## src/rtl/pulse_bank.sv

```systemverilog
// Bank of N_CH square-wave voices: per-voice timer, duty sequencer, envelope,
// length counter and sweep unit, with a registered per-voice volume and sum.
module pulse_bank_ch #(
  parameter int CH_IDX = 0
) (
  input  logic       i_clk,
  input  logic       i_rst_n,
  input  logic       i_tick,
  input  logic       i_qtr,
  input  logic       i_hlf,
  input  logic       i_wr,
  input  logic [1:0] i_reg,
  input  logic [7:0] i_data,
  input  logic       i_en,
  output logic       o_len_active,
  output logic [3:0] o_vol_nxt,
  output logic [3:0] o_ch_out
);
  logic [7:0]  r_r0, r_r1, r_r2;
  logic [2:0]  r_per_hi;
  logic [10:0] r_timer;
  logic [2:0]  r_seq;
  logic        r_env_start;
  logic [3:0]  r_decay, r_env_div;
  logic [7:0]  r_len;
  logic [2:0]  r_sw_div;
  logic        r_sw_reload;
  logic [3:0]  r_ch_out;

  logic [10:0] w_period;
  logic [11:0] w_change, w_target;
  logic        w_mute, w_seq_bit, w_sw_upd;
  logic [7:0]  w_pat, w_lut;
  logic [3:0]  w_vol;
  logic        w_wr0, w_wr1, w_wr2, w_wr3;

  assign w_period = {r_per_hi, r_r2};
  assign w_change = {1'b0, w_period} >> r_r1[2:0];

  // Voice 0 negates in ones' complement, the others in two's complement.
  always_comb begin
    w_target = {1'b0, w_period} + w_change;
    if (r_r1[3]) begin
      if (CH_IDX == 0) w_target = {1'b0, w_period} - w_change - 12'd1;
      else             w_target = {1'b0, w_period} - w_change;
    end
  end

  assign w_mute = (w_period < 11'd8) || w_target[11];

  always_comb begin
    case (r_r0[7:6])
      2'd0:    w_pat = 8'b0100_0000;
      2'd1:    w_pat = 8'b0110_0000;
      2'd2:    w_pat = 8'b0111_1000;
      default: w_pat = 8'b1001_1111;
    endcase
  end

  always_comb begin
    case (i_data[7:3])
      5'd0:  w_lut = 8'd10;   5'd1:  w_lut = 8'd254;  5'd2:  w_lut = 8'd20;  5'd3:  w_lut = 8'd2;
      5'd4:  w_lut = 8'd40;   5'd5:  w_lut = 8'd4;    5'd6:  w_lut = 8'd80;  5'd7:  w_lut = 8'd6;
      5'd8:  w_lut = 8'd160;  5'd9:  w_lut = 8'd8;    5'd10: w_lut = 8'd60;  5'd11: w_lut = 8'd10;
      5'd12: w_lut = 8'd14;   5'd13: w_lut = 8'd12;   5'd14: w_lut = 8'd26;  5'd15: w_lut = 8'd14;
      5'd16: w_lut = 8'd12;   5'd17: w_lut = 8'd16;   5'd18: w_lut = 8'd24;  5'd19: w_lut = 8'd18;
      5'd20: w_lut = 8'd48;   5'd21: w_lut = 8'd20;   5'd22: w_lut = 8'd96;  5'd23: w_lut = 8'd22;
      5'd24: w_lut = 8'd192;  5'd25: w_lut = 8'd24;   5'd26: w_lut = 8'd72;  5'd27: w_lut = 8'd26;
      5'd28: w_lut = 8'd16;   5'd29: w_lut = 8'd28;   5'd30: w_lut = 8'd32;  default: w_lut = 8'd30;
    endcase
  end

  assign w_seq_bit    = w_pat[3'd7 - r_seq];
  assign w_vol        = r_r0[4] ? r_r0[3:0] : r_decay;
  assign o_vol_nxt    = (w_mute || (r_len == 8'd0) || !w_seq_bit) ? 4'd0 : w_vol;
  assign o_len_active = (r_len != 8'd0);
  assign o_ch_out     = r_ch_out;

  assign w_wr0 = i_wr && (i_reg == 2'd0);
  assign w_wr1 = i_wr && (i_reg == 2'd1);
  assign w_wr2 = i_wr && (i_reg == 2'd2);
  assign w_wr3 = i_wr && (i_reg == 2'd3);
  assign w_sw_upd = i_hlf && (r_sw_div == 3'd0) && r_r1[7] && (r_r1[2:0] != 3'd0) && !w_mute;

  always_ff @(posedge i_clk) begin
    if (!i_rst_n) begin
      r_r0 <= '0; r_r1 <= '0; r_r2 <= '0; r_per_hi <= '0;
      r_timer <= '0; r_seq <= '0;
      r_env_start <= 1'b0; r_decay <= '0; r_env_div <= '0;
      r_len <= '0; r_sw_div <= '0; r_sw_reload <= 1'b0; r_ch_out <= '0;
    end else begin
      // Sweep write-back first so a same-edge CPU write overrides it.
      if (w_sw_upd) begin
        r_r2     <= w_target[7:0];
        r_per_hi <= w_target[10:8];
      end
      if (w_wr0) r_r0 <= i_data;
      if (w_wr1) r_r1 <= i_data;
      if (w_wr2) r_r2 <= i_data;
      if (w_wr3) r_per_hi <= i_data[2:0];

      if (i_tick) begin
        if (r_timer == 11'd0) begin
          r_timer <= w_period;
          r_seq   <= r_seq + 3'd1;
        end else r_timer <= r_timer - 11'd1;
      end
      if (w_wr3) r_seq <= 3'd0;

      if (i_qtr) begin
        if (r_env_start) begin
          r_env_start <= 1'b0;
          r_decay     <= 4'd15;
          r_env_div   <= r_r0[3:0];
        end else if (r_env_div == 4'd0) begin
          r_env_div <= r_r0[3:0];
          if (r_decay != 4'd0) r_decay <= r_decay - 4'd1;
          else if (r_r0[5])    r_decay <= 4'd15;
        end else r_env_div <= r_env_div - 4'd1;
      end
      if (w_wr3) r_env_start <= 1'b1;

      if (!i_en)                                      r_len <= 8'd0;
      else if (w_wr3)                                 r_len <= w_lut;
      else if (i_hlf && (r_len != 8'd0) && !r_r0[5])  r_len <= r_len - 8'd1;

      if (i_hlf) begin
        if ((r_sw_div == 3'd0) || r_sw_reload) begin
          r_sw_div    <= r_r1[6:4];
          r_sw_reload <= 1'b0;
        end else r_sw_div <= r_sw_div - 3'd1;
      end
      if (w_wr1) r_sw_reload <= 1'b1;

      r_ch_out <= o_vol_nxt;
    end
  end
endmodule

module pulse_bank #(
  parameter int N_CH = 2,
  parameter int CW   = (N_CH > 2) ? $clog2(N_CH) : 1,
  parameter int MW   = 4 + CW
) (
  input  logic              apu_clk,
  input  logic              rst_n,
  input  logic              tick_en,
  input  logic              qtr_en,
  input  logic              hlf_en,
  input  logic              wr_en,
  input  logic [CW+1:0]     wr_addr,
  input  logic [7:0]        wr_data,
  input  logic [N_CH-1:0]   ch_enable,
  output logic [N_CH-1:0]   len_active,
  output logic [4*N_CH-1:0] ch_out,
  output logic [MW-1:0]     mix_out
);
  logic [N_CH-1:0][3:0] w_vol_nxt;
  logic [MW-1:0]        w_mix, r_mix;

  // Channel selects with no matching voice simply enable nothing.
  for (genvar k = 0; k < N_CH; k++) begin : g_ch
    logic w_sel;
    assign w_sel = wr_en && (wr_addr[CW+1:2] == CW'(k));
    pulse_bank_ch #(.CH_IDX(k)) u_ch (
      .i_clk(apu_clk), .i_rst_n(rst_n), .i_tick(tick_en), .i_qtr(qtr_en), .i_hlf(hlf_en),
      .i_wr(w_sel), .i_reg(wr_addr[1:0]), .i_data(wr_data), .i_en(ch_enable[k]),
      .o_len_active(len_active[k]), .o_vol_nxt(w_vol_nxt[k]), .o_ch_out(ch_out[4*k +: 4])
    );
  end

  always_comb begin
    w_mix = '0;
    for (int k = 0; k < N_CH; k++) w_mix = w_mix + MW'(w_vol_nxt[k]);
  end

  always_ff @(posedge apu_clk) begin
    if (!rst_n) r_mix <= '0;
    else        r_mix <= w_mix;
  end

  assign mix_out = r_mix;
endmodule
```

## config.mk

```make
export PLATFORM = asap7
export DESIGN_NAME = pulse_bank
export DESIGN_NICKNAME = d
export VERILOG_FILES = /design/src/rtl/pulse_bank.sv
export SDC_FILE = /design/constraint.sdc
export NUM_CORES = 1
export LEC_CHECK = 0
export BUFFER_PORTS_ARGS = -buffer_cell BUFx3_ASAP7_75t_R
export CORE_UTILIZATION = 50
export CORNER = BC
export DETAILED_ROUTE_END_ITERATION = 8
export MAX_ROUTING_LAYER = M5
export PLACE_DENSITY = 0.69
export SLEW_MARGIN = 40
export SYNTH_ARGS = -nofsm -noshare
export SYNTH_HDL_FRONTEND = slang
export SYNTH_SLANG_ARGS = --single-unit
```

## constraint.sdc

```tcl
# times in ps, capacitances in fF
create_clock -name apu_clk -period 761 [get_ports apu_clk]
set_input_delay 76.1 -clock apu_clk [delete_from_list [all_inputs] [get_ports apu_clk]]
set_output_delay 76.1 -clock apu_clk [all_outputs]
set_load 1 [all_outputs]
```

==> results.json, run 1 <==
{
  "crit_fanout": 20,
  "ys_ff_latch": 137,
  "cts-root-buf": "BUFx4",
  "synthFlopType": "DFFHQNx1",
  "fillers": 1517,
  "fp.dieH_um": 19.25,
  "slew_viol_final": 0,
  "multi_input_area_um2": 97.07,
  "cts.sinks": 137,
  "synth-simple-area-share_pct": 28.10,
  "crit_path_start_kind": "flop",
  "grt_overflow": 0,
  "area_growth_pct": 5.098,
  "grt_max_degree": 78,
  "dp_cells": 1333,
  "grt_pass1_vias": 9561,
  "dp_hpwl_mm": 2.174,
  "timing.slew.headroom_pct": 42.44,
  "required_ps": 821,
  "synth_cell_type_count": 46,
  "path_clk_slew_ps": 15,
  "max_freq_mhz": 1955,
  "wl_per_cell_um": 2.242,
  "io_buffers": 33,
  "vdd_ir_drop_max_v": 0.002310,
  "synthArstFlopShare_pct": 0,
  "skew_ps": 5.090,
  "synth_nets": 1272,
  "cap_violations": 0,
  "cts_tree": "built",
  "initial_utilization_pct": 50.91,
  "yosys.area.top_type": "DFFHQNx1",
  "design_area_um2": 156.3,
  "power_mw": 1.101,
  "dr.pass1.iters": 6,
  "cts_buffers": 17,
  "synthDominantCellAreaShare_pct": 26.86,
  "synth_area_um2": 148.7,
  "clock_latency_ps": 65,
  "drive_gt1_share_pct": 35.03,
  "place.gp.congestion": 0.6392,
  "rsz0062_at_grt": "false",
  "synth_compound_area_share_pct": 29.49,
  "setup_viol": 0,
  "rows": 63,
  "fin_nets": 1247,
  "powerDensity_mw_per_mm2": 7047,
  "h-tree-depth": 4,
  "grt_pass1_wl_mm": 4.765,
  "routed_wl_mm": 3.060,
  "core_area_um2": 292.1,
  "clkPwrFrac_pct": 27.9,
  "path_class": "flop to flop",
  "cts.path.max_buffers": 2,
  "finalCritPeriodShare_pct": 67.21,
  "fin_cells": 1365,
  "drc": 0,
  "cts_resized": 0,
  "place_area_um2": 149.0,
  "drtIter0Drc": 325,
  "ys_seq_area_share_pct": 26.86,
  "status": "completed",
  "synth-xor-area-share_pct": 6.265,
  "hp-class": "primary input to flop",
  "arrival_ps": 571,
  "worst_setup_path_end_kind": "flop",
  "synth_comb_area_leader": "compound AO/OA/AOI/OAI gates",
  "p_switching_uw": 385.4,
  "setup_tns_ps": 0,
  "synthTopCellsByArea": "DFFHQNx1 (27%), OA211x2 (8.2%), NAND2x1 (6.4%)",
  "die_w_um": 19.25,
  "pwr-share-comb_pct": 38.8,
  "dp_slack_ps": 251.5,
  "p_seq_share_pct": 33.3,
  "syn_inst": 1251,
  "ios": 34,
  "final_util_pct": 53.51,
  "die_area_um2": 370.4,
  "drtAntennaViolNets": 0,
  "p_sw_share_pct": 34.99,
  "ff_latch_area_um2": 39.95,
  "internal-power_uw": 715.9,
  "tightest_slew_ps": 184.2,
  "postCtsHoldBufs": 0,
  "yosys_warnings": 1,
  "via_per_inst": 8.065,
  "synthAdderAreaFrac_pct": 1.422,
  "hold_viol_final": 0,
  "post-cts-setup-buffer-count": 0,
  "post-route-min-period_ps": 511.4,
  "vias": 11009,
  "diodes": 0,
  "timing.final.ws_setup_ps": 249.6,
  "grt_usage_pct": 12.96,
  "hold_ws_ps": 28.61,
  "synth.avg_cell_area_um2": 0.1189,
  "power_leakage_nw": 107.3
}
-- worst max-delay path: stages, from the launching register on --
cell and delay (ps):
DFFHQNx1 81, INVx1 42, OA211x2 44, OR3x1 31, AO222x2 38, OA21x2 19
XNOR2x2 26, OA21x2 19, AO211x2 23, AO211x2 20, OA211x2 32, AND5x2 49
AND3x1 26, XNOR2x2 25, OA211x2 21
-- synth_stat cells (all sizes together) (3+ instances only) --
library cell	count
NAND2	109
XNOR2	46
AOI211	7
OA211	105
AND5	6
NOR2	53
OAI22	4
OA21	67
AO221	15
OR4	11
AO22	9
AOI22	11
AO21	99
OA31	3
AND4	25
NOR3	6
AND2	71
XOR2	12
OA22	3
MAJ	13
AOI21	19
OR2	30
AO222	3
INV	122
AO32	7
OR3	47
NAND3	5
BUF	78
AND3	92
DFFHQN	137
OAI21	22
AO211	5
-- power groups by stage --
| stage | clock network, mW | registers, mW | logic, mW |
|---|---|---|---|
| 6_report | 0.307 | 0.367 | 0.427 |
| 5_1_grt | 0.319 | 0.370 | 0.443 |
| 4_1_cts | 0.310 | 0.367 | 0.426 |
| 3_5_place_dp | 0 | 0.376 | 0.425 |
| 3_3_place_gp | 0 | 0.376 | 0.422 |
| 2_1_floorplan | 0 | 0.366 | 0.399 |
-- metal layers --
metal | vias to the layer above | routed length (um) | global-route usage [%]
M5 | 0 | 37 | 1.664
M7 | - | 0 | -
M1 | 4362 | - | -
M3 | 501 | 1561 | 20.98
M4 | 41 | 213 | 1.676
M2 | 6105 | 1247 | 23.60
M6 | 0 | 0 | -
-- kinds of logic (layout without fill, tap and decap cells) --
group | Yosys count | after routing
flip-flops | 137 | 137
XOR/XNOR | 58 | 58
AO/OA/AOI/OAI | 384 | 384
adder cells (fa/ha/maj) | 15 | 15
buffers and inverters | 200 | 188
AND/OR/NAND/NOR | 457 | 457
-- cell usage in the layout (no fill, tap or decap), types with 8 or more instances in the layout --
master    netlist  final
AOI22x1        11     11
OR2x2          30     30
BUFx10          0     16
INVx1         121    120
DFFHQNx1      137    137
AO221x1        15     15
OR3x1          47     47
OA21x2         67     67
AO22x1          8      8
XOR2x2         12     12
AND4x1         25     25
AOI21x1        19     19
NAND2x1       108    108
AND2x2         71     71
XNOR2x2        45     45
OAI21x1        22     22
AND3x1         92     92
AO21x1         99     99
OA211x2       105    105
BUFx3           2     34
NOR2x1         53     53
MAJx2          13     13
OR4x1          10     10
-- final timing paths --
path / slack, ps / endpoint / depth (start not counted) / startpoint
min: 29 / g_ch[1].u_ch.r_len[1]$_SDFFE_PN0P_ / 2 / ch_enable[1]
min reg2reg: 43 / g_ch[1].u_ch.r_sw_div[1]$_SDFFE_PN0P_ / 1 / g_ch[1].u_ch.r_sw_reload$_SDFFE_PN0P_
max reg2reg: 250 / g_ch[1].u_ch.r_r2[2]$_SDFFE_PN0P_ / 14 / g_ch[1].u_ch.r_r1[0]$_SDFFE_PN0P_
max: 250 / g_ch[1].u_ch.r_r2[2]$_SDFFE_PN0P_ / 14 / g_ch[1].u_ch.r_r1[0]$_SDFFE_PN0P_
-- area by class of cell --
class                      count  share of cell area, %
sequential                   137                  25.56
timing repair buffer          34                  1.903
clock buffer                  19                  2.509
tap                          126                  2.351
multi-input combinational    914                  62.11
inverter                     122                  3.433
clock inverter                13                  2.136
-- state kept, by name, indices dropped and copies added, names as in the netlist --
name / count
g_ch.u_ch.r_decay: 8
mix_out: 5
g_ch.u_ch.r_r2: 16
g_ch.u_ch.r_r1: 16
g_ch.u_ch.r_timer: 22
g_ch.u_ch.r_r0: 16
g_ch.u_ch.r_sw_div: 6
g_ch.u_ch.o_ch_out: 8
g_ch.u_ch.r_env_start: 2
g_ch.u_ch.r_seq: 6
g_ch.u_ch.r_len: 16
g_ch.u_ch.r_env_div: 8
g_ch.u_ch.r_sw_reload: 2
g_ch.u_ch.r_per_hi: 6
(Power assumes the default switching activity.)
==> run 2: changes to the inputs <==
==> constraint.sdc (replaced) <==
# times in ps, capacitances in fF
create_clock -name apu_clk -period 510 [get_ports apu_clk]
set_input_delay 51 -clock apu_clk [delete_from_list [all_inputs] [get_ports apu_clk]]
set_output_delay 51 -clock apu_clk [all_outputs]
set_load 1 [all_outputs]
==> run 2 against run 1 <==
Against the previous run:
- final area barely moved
- flip-flop and latch count did not move
- critical path depth did not move
- critical endpoint unchanged
==> results.json, run 2 (synthesis gave the netlist of run 1 again) <==
{
  "hold_viol_final": 0,
  "p_seq_share_pct": 33.3,
  "clkPwrFrac_pct": 27.3,
  "io_buffers": 33,
  "m2_usage_pct": 23.27,
  "final_common_cell": "DFFHQNx1",
  "rsz0062_at_grt": "false",
  "powerDensity_mw_per_mm2": 10420,
  "status": "completed",
  "h-tree-depth": 4,
  "tightest_slew_ps": 170.1,
  "required_ps": 572,
  "finalCritPeriodShare_pct": 89.24,
  "largest_register_ffs": 22,
  "cts_buffers": 17,
  "core_area_um2": 292.1,
  "die_area_um2": 370.4,
  "cap_violations": 0,
  "via_per_inst": 7.932,
  "clock_latency_ps": 64,
  "pwr-share-comb_pct": 39.4,
  "crit_fanout": 15,
  "cts-root-buf": "BUFx4",
  "diodes": 0,
  "arrival_ps": 517,
  "drtIter0Drc": 305,
  "post-cts-setup-buffer-count": 0,
  "grt_max_degree": 81,
  "initial_utilization_pct": 50.91,
  "drive_gt1_share_pct": 35.65,
  "setup_viol": 0,
  "rows": 63,
  "fp.dieH_um": 19.25,
  "timing.slew.headroom_pct": 46.85,
  "setup_tns_ps": 0,
  "postCtsHoldBufs": 0,
  "grt_busiest_layer": "M2",
  "dr.pass1.iters": 4,
  "routed_wl_mm": 2.981,
  "grt_use_m4_pct": 2.530,
  "dp_hpwl_mm": 2.168,
  "use_m3_pct": 20.06,
  "ios": 34,
  "die_w_um": 19.25,
  "cts_tree": "built",
  "place.gp.congestion": 0.6727,
  "grt_pass1_wl_mm": 4.759,
  "drtAntennaViolNets": 0,
  "layout_common_cells": "DFFHQNx1 (137), INVx1 (120), NAND2x1 (108)",
  "regMostFlops": "g_ch.u_ch.r_timer",
  "place_area_um2": 150.0,
  "vias": 10922,
  "design_area_um2": 156.3,
  "max_freq_mhz": 2197,
  "final_util_pct": 53.51,
  "hold_ws_ps": 5.935,
  "internal-power_mw": 1.065,
  "slew_viol_final": 0,
  "power_mw": 1.629,
  "p_sw_share_pct": 34.61,
  "worst_setup_path_end_kind": "flop",
  "drc": 0,
  "post-route-min-period_ps": 455.1,
  "skew_ps": 5.159,
  "wl_per_cell_um": 2.165,
  "hp-class": "primary input to flop",
  "grt_overflow": 0,
  "area_growth_pct": 5.108,
  "cts.sinks": 137,
  "p_switching_uw": 563.8,
  "power_leakage_nw": 108.7,
  "cts_resized": 0,
  "fillers": 1526,
  "fin_nets": 1259,
  "cts.path.max_buffers": 2,
  "path_class": "flop to flop",
  "crit_path_start_kind": "flop",
  "path_clk_slew_ps": 14,
  "vdd_ir_drop_max_v": 0.003812,
  "grt_usage_pct": 12.86,
  "grt_pass1_vias": 9825
}
==> run 2: cell types whose count changed in the layout (fill, tap and decap cells not counted) <==
cell and delta:
BUFx3 +11, INVx8 -1, INVx3 +2, CKINVDCx5p33 -1, INVx6 +3, BUFx2 +1, CKINVDCx6p67 -3
==> run 2: layout make-up <==
type | instances | area [um^2] | share of cell area, %
inverters | 122 | 5.365 | 3.433
clock inverters | 13 | 2.318 | 1.483
multi-input cells | 914 | 97.07 | 62.10
well taps | 126 | 3.674 | 2.351
clock buffers | 19 | 3.922 | 2.509
flip-flops and latches | 137 | 39.95 | 25.56
repair buffers | 46 | 4.010 | 2.565
==> run 2: per-stage QoR <==
step,std cells,setup slack (ps)
5_1_grt,1377,45.98
2_1_floorplan,1251,90.62
3_5_place_dp,1344,54.90
3_3_place_gp,1344,58.49
6_report,1377,54.89
4_1_cts,1376,60.63
==> run 2: worst max-delay path: stages, from the launching register on <==
cell	delay (ps)
DFFHQNx1	65
INVx1	27
NOR2x1	27
AOI22x1	27
AO222x2	40
OA21x2	19
XNOR2x2	26
OA21x2	20
AO211x2	23
AO211x2	21
OA211x2	32
AND5x2	50
AND3x1	26
XNOR2x2	25
OA211x2	21
==> run 2: path summary, 6_finish.rpt <==
| path | start | end | slack (ps) | cells after the start |
|---|---|---|---|---|
| worst max register to register | g_ch[1].u_ch.r_r1[2]$_SDFFE_PN0P_ | g_ch[1].u_ch.r_r2[2]$_SDFFE_PN0P_ | 55 | 14 |
| worst min-delay path | ch_enable[1] | g_ch[1].u_ch.r_len[1]$_SDFFE_PN0P_ | 6 | 2 |
| worst max-delay path | g_ch[1].u_ch.r_r1[2]$_SDFFE_PN0P_ | g_ch[1].u_ch.r_r2[2]$_SDFFE_PN0P_ | 55 | 14 |
| worst min register to register | g_ch[0].u_ch.r_sw_reload$_SDFFE_PN0P_ | g_ch[0].u_ch.r_sw_div[1]$_SDFFE_PN0P_ | 43 | 1 |
==> run 2: layer usage <==
| metal | wire length (um) | up-vias |
|---|---|---|
| M7 | 0 | - |
| M6 | 0 | 0 |
| M5 | 57 | 0 |
| M4 | 232 | 53 |
| M3 | 1471 | 473 |
| M2 | 1220 | 6010 |
| M1 | - | 4386 |
==> run 2: power by group through the flow <==
stage	Combinational [mW]	Clock, mW	Sequential [mW]
2_1_floorplan	0.596	0	0.547
3_3_place_gp	0.637	0	0.555
3_5_place_dp	0.639	0	0.555
4_1_cts	0.642	0.450	0.542
5_1_grt	0.669	0.465	0.546
6_report	0.642	0.445	0.542
==> run 3: changes to the inputs <==
==> constraint.sdc (replaced) <==
# times in ps, capacitances in fF
create_clock -name apu_clk -period 510 [get_ports apu_clk]
set_input_delay 102 -clock apu_clk [delete_from_list [all_inputs] [get_ports apu_clk]]
set_output_delay 102 -clock apu_clk [all_outputs]
set_load 1 [all_outputs]
==> run 3 against run 2 <==
Against the previous run:
- global-route usage about the same
- total power is 4.7% higher
- highest routed layer unchanged
- fmax is 0.43% higher
- utilization grew 0.21 points
- flip-flop and latch count is the same
- via count rose by 0.27%
- clock power increased by 17%
- non-clock buffer count down 1
- critical endpoint unchanged
- largest power group unchanged
- combinational power about the same
- setup slack improved by 1.9 ps
- die area stayed put
==> results.json, run 3 (synthesis gave the netlist of run 1 again) <==
{
  "pwr-share-comb_pct": 37.7,
  "rows": 63,
  "p_sw_share_pct": 32.00,
  "h-tree-depth": 4,
  "setup_viol": 0,
  "clkPwrFrac_pct": 30.5,
  "wl_m4_um": 196,
  "drtAntennaViolNets": 0,
  "diodes": 0,
  "dr.pass1.iters": 4,
  "regMostFlops": "g_ch.u_ch.r_timer",
  "crit_chain": "INVx2, OA211x2, OR3x1, AO222x2, OR4x2, AO21x1, AND3x1, OAI21x1, AO211x2, OA211x2, AND5x2, AND3x1, XNOR2x2, OA211x2",
  "drive_gt1_share_pct": 35.60,
  "via_per_inst": 7.959,
  "powerDensity_mw_per_mm2": 10870,
  "setup_tns_ps": 0,
  "crit_path_frequent_cell": "OA211x2",
  "grt_usage_pct": 12.85,
  "status": "completed",
  "rsz0062_at_grt": "false",
  "largest_register_ffs": 22,
  "fillers": 1554,
  "grt_pass1_vias": 9764,
  "max_freq_mhz": 2207,
  "internal-power_mw": 1.160,
  "wl_m3_mm": 1.499,
  "path_clk_slew_ps": 12,
  "io_buffers": 33,
  "path_delay_family": "compound AO/OA/AOI/OAI gates",
  "vdd_ir_drop_max_v": 0.003001,
  "initial_utilization_pct": 50.91,
  "skew_ps": 6.260,
  "cts_buffers": 17,
  "cts_resized": 0,
  "p_seq_share_pct": 31.8,
  "tightest_slew_ps": 117.1,
  "wl_per_cell_um": 2.181,
  "m2_length_mm": 1.258,
  "p_switching_uw": 545.8,
  "layout_common_cells": "DFFHQNx1 (137), INVx1 (120), NAND2x1 (108)",
  "arrival_ps": 513,
  "area_growth_pct": 5.529,
  "final_common_cell": "DFFHQNx1",
  "fin_cells": 1376,
  "vias": 10951,
  "hold_ws_ps": 44.29,
  "drc": 0,
  "cts.path.max_buffers": 2,
  "fp.dieH_um": 19.25,
  "ios": 34,
  "drtIter0Drc": 286,
  "dp_cells": 1344,
  "timing.slew.headroom_pct": 63.39,
  "cts_tree": "built",
  "cts-root-buf": "BUFx4",
  "place.gp.congestion": 0.6565,
  "dp_slack_ps": 54.61,
  "crit_fanout": 15,
  "slowest_delay_ps": 56,
  "hold_viol_final": 0,
  "fin_nets": 1258,
  "finalCritPeriodShare_pct": 88.86,
  "cap_violations": 0,
  "required_ps": 569,
  "critical_path_buf_inv_count": 1,
  "crit_path_start_kind": "flop",
  "cpMaxStageDelayCell": "DFFHQNx1",
  "dp_hpwl_mm": 2.188,
  "slew_viol_final": 0,
  "post-cts-setup-buffer-count": 0,
  "cts.sinks": 137,
  "grt_pass1_wl_mm": 4.738,
  "path_class": "flop to flop",
  "clock_latency_ps": 66,
  "timing.final.ws_setup_ps": 56.82,
  "worst_setup_path_end_kind": "flop",
  "core_area_um2": 292.1,
  "grt_overflow": 0,
  "postCtsHoldBufs": 0,
  "die_w_um": 19.25,
  "die_area_um2": 370.4,
  "grt_max_degree": 77,
  "routed_wl_mm": 3.001,
  "post-route-min-period_ps": 453.2,
  "hp-class": "flop to flop",
  "power_leakage_nw": 109.8
}
## run 3: power groups by stage
| stage | logic (mW) | registers (mW) | clock network (mW) |
|---|---|---|---|
| after floorplan | 0.596 | 0.547 | 0 |
| after detailed placement | 0.640 | 0.555 | 0 |
| final | 0.644 | 0.543 | 0.519 |
| after CTS | 0.643 | 0.543 | 0.523 |
| after global routing | 0.668 | 0.547 | 0.536 |
| after global placement | 0.637 | 0.555 | 0 |
## run 3: layout make-up
cell class              count  area [um^2]  share of cell area (%)
flip-flops and latches    137        39.95                   25.46
multi-input cells         914        97.07                   61.85
repair buffers             45        3.995                   2.546
clock inverters             6        1.079                  0.6875
clock buffers              26        5.803                   3.698
inverters                 122        5.365                   3.419
well taps                 126        3.674                   2.341
## run 3: worst paths after layout
check	from	to	slack, ps	depth (start not counted)
setup / recovery	g_ch[1].u_ch.r_per_hi[1]$_SDFFE_PN0P_	g_ch[1].u_ch.r_r2[2]$_SDFFE_PN0P_	57	14
hold / removal	g_ch[0].u_ch.r_sw_reload$_SDFFE_PN0P_	g_ch[0].u_ch.r_sw_div[1]$_SDFFE_PN0P_	44	1
setup reg to reg	g_ch[1].u_ch.r_per_hi[1]$_SDFFE_PN0P_	g_ch[1].u_ch.r_r2[2]$_SDFFE_PN0P_	57	14
hold reg to reg	g_ch[0].u_ch.r_sw_reload$_SDFFE_PN0P_	g_ch[0].u_ch.r_sw_div[1]$_SDFFE_PN0P_	44	1
## run 3: layer usage
layer	GRT usage, %	part of all wire, %
M2	23.31	42
M3	20.47	50
M4	1.986	6.5
M5	1.876	1.6
M6	-	0
M7	-	0
## run 3: through the flow
step / util (%) / instance area (um^2) / total power [mW]
after global placement: 51.37 / 150.0 / 1.192
final: 53.73 / 156.9 / 1.706
after detailed placement: 51.37 / 150.1 / 1.195
after global routing: 53.73 / 156.9 / 1.751
after CTS: 53.73 / 156.9 / 1.709
after floorplan: - / 148.7 / 1.143
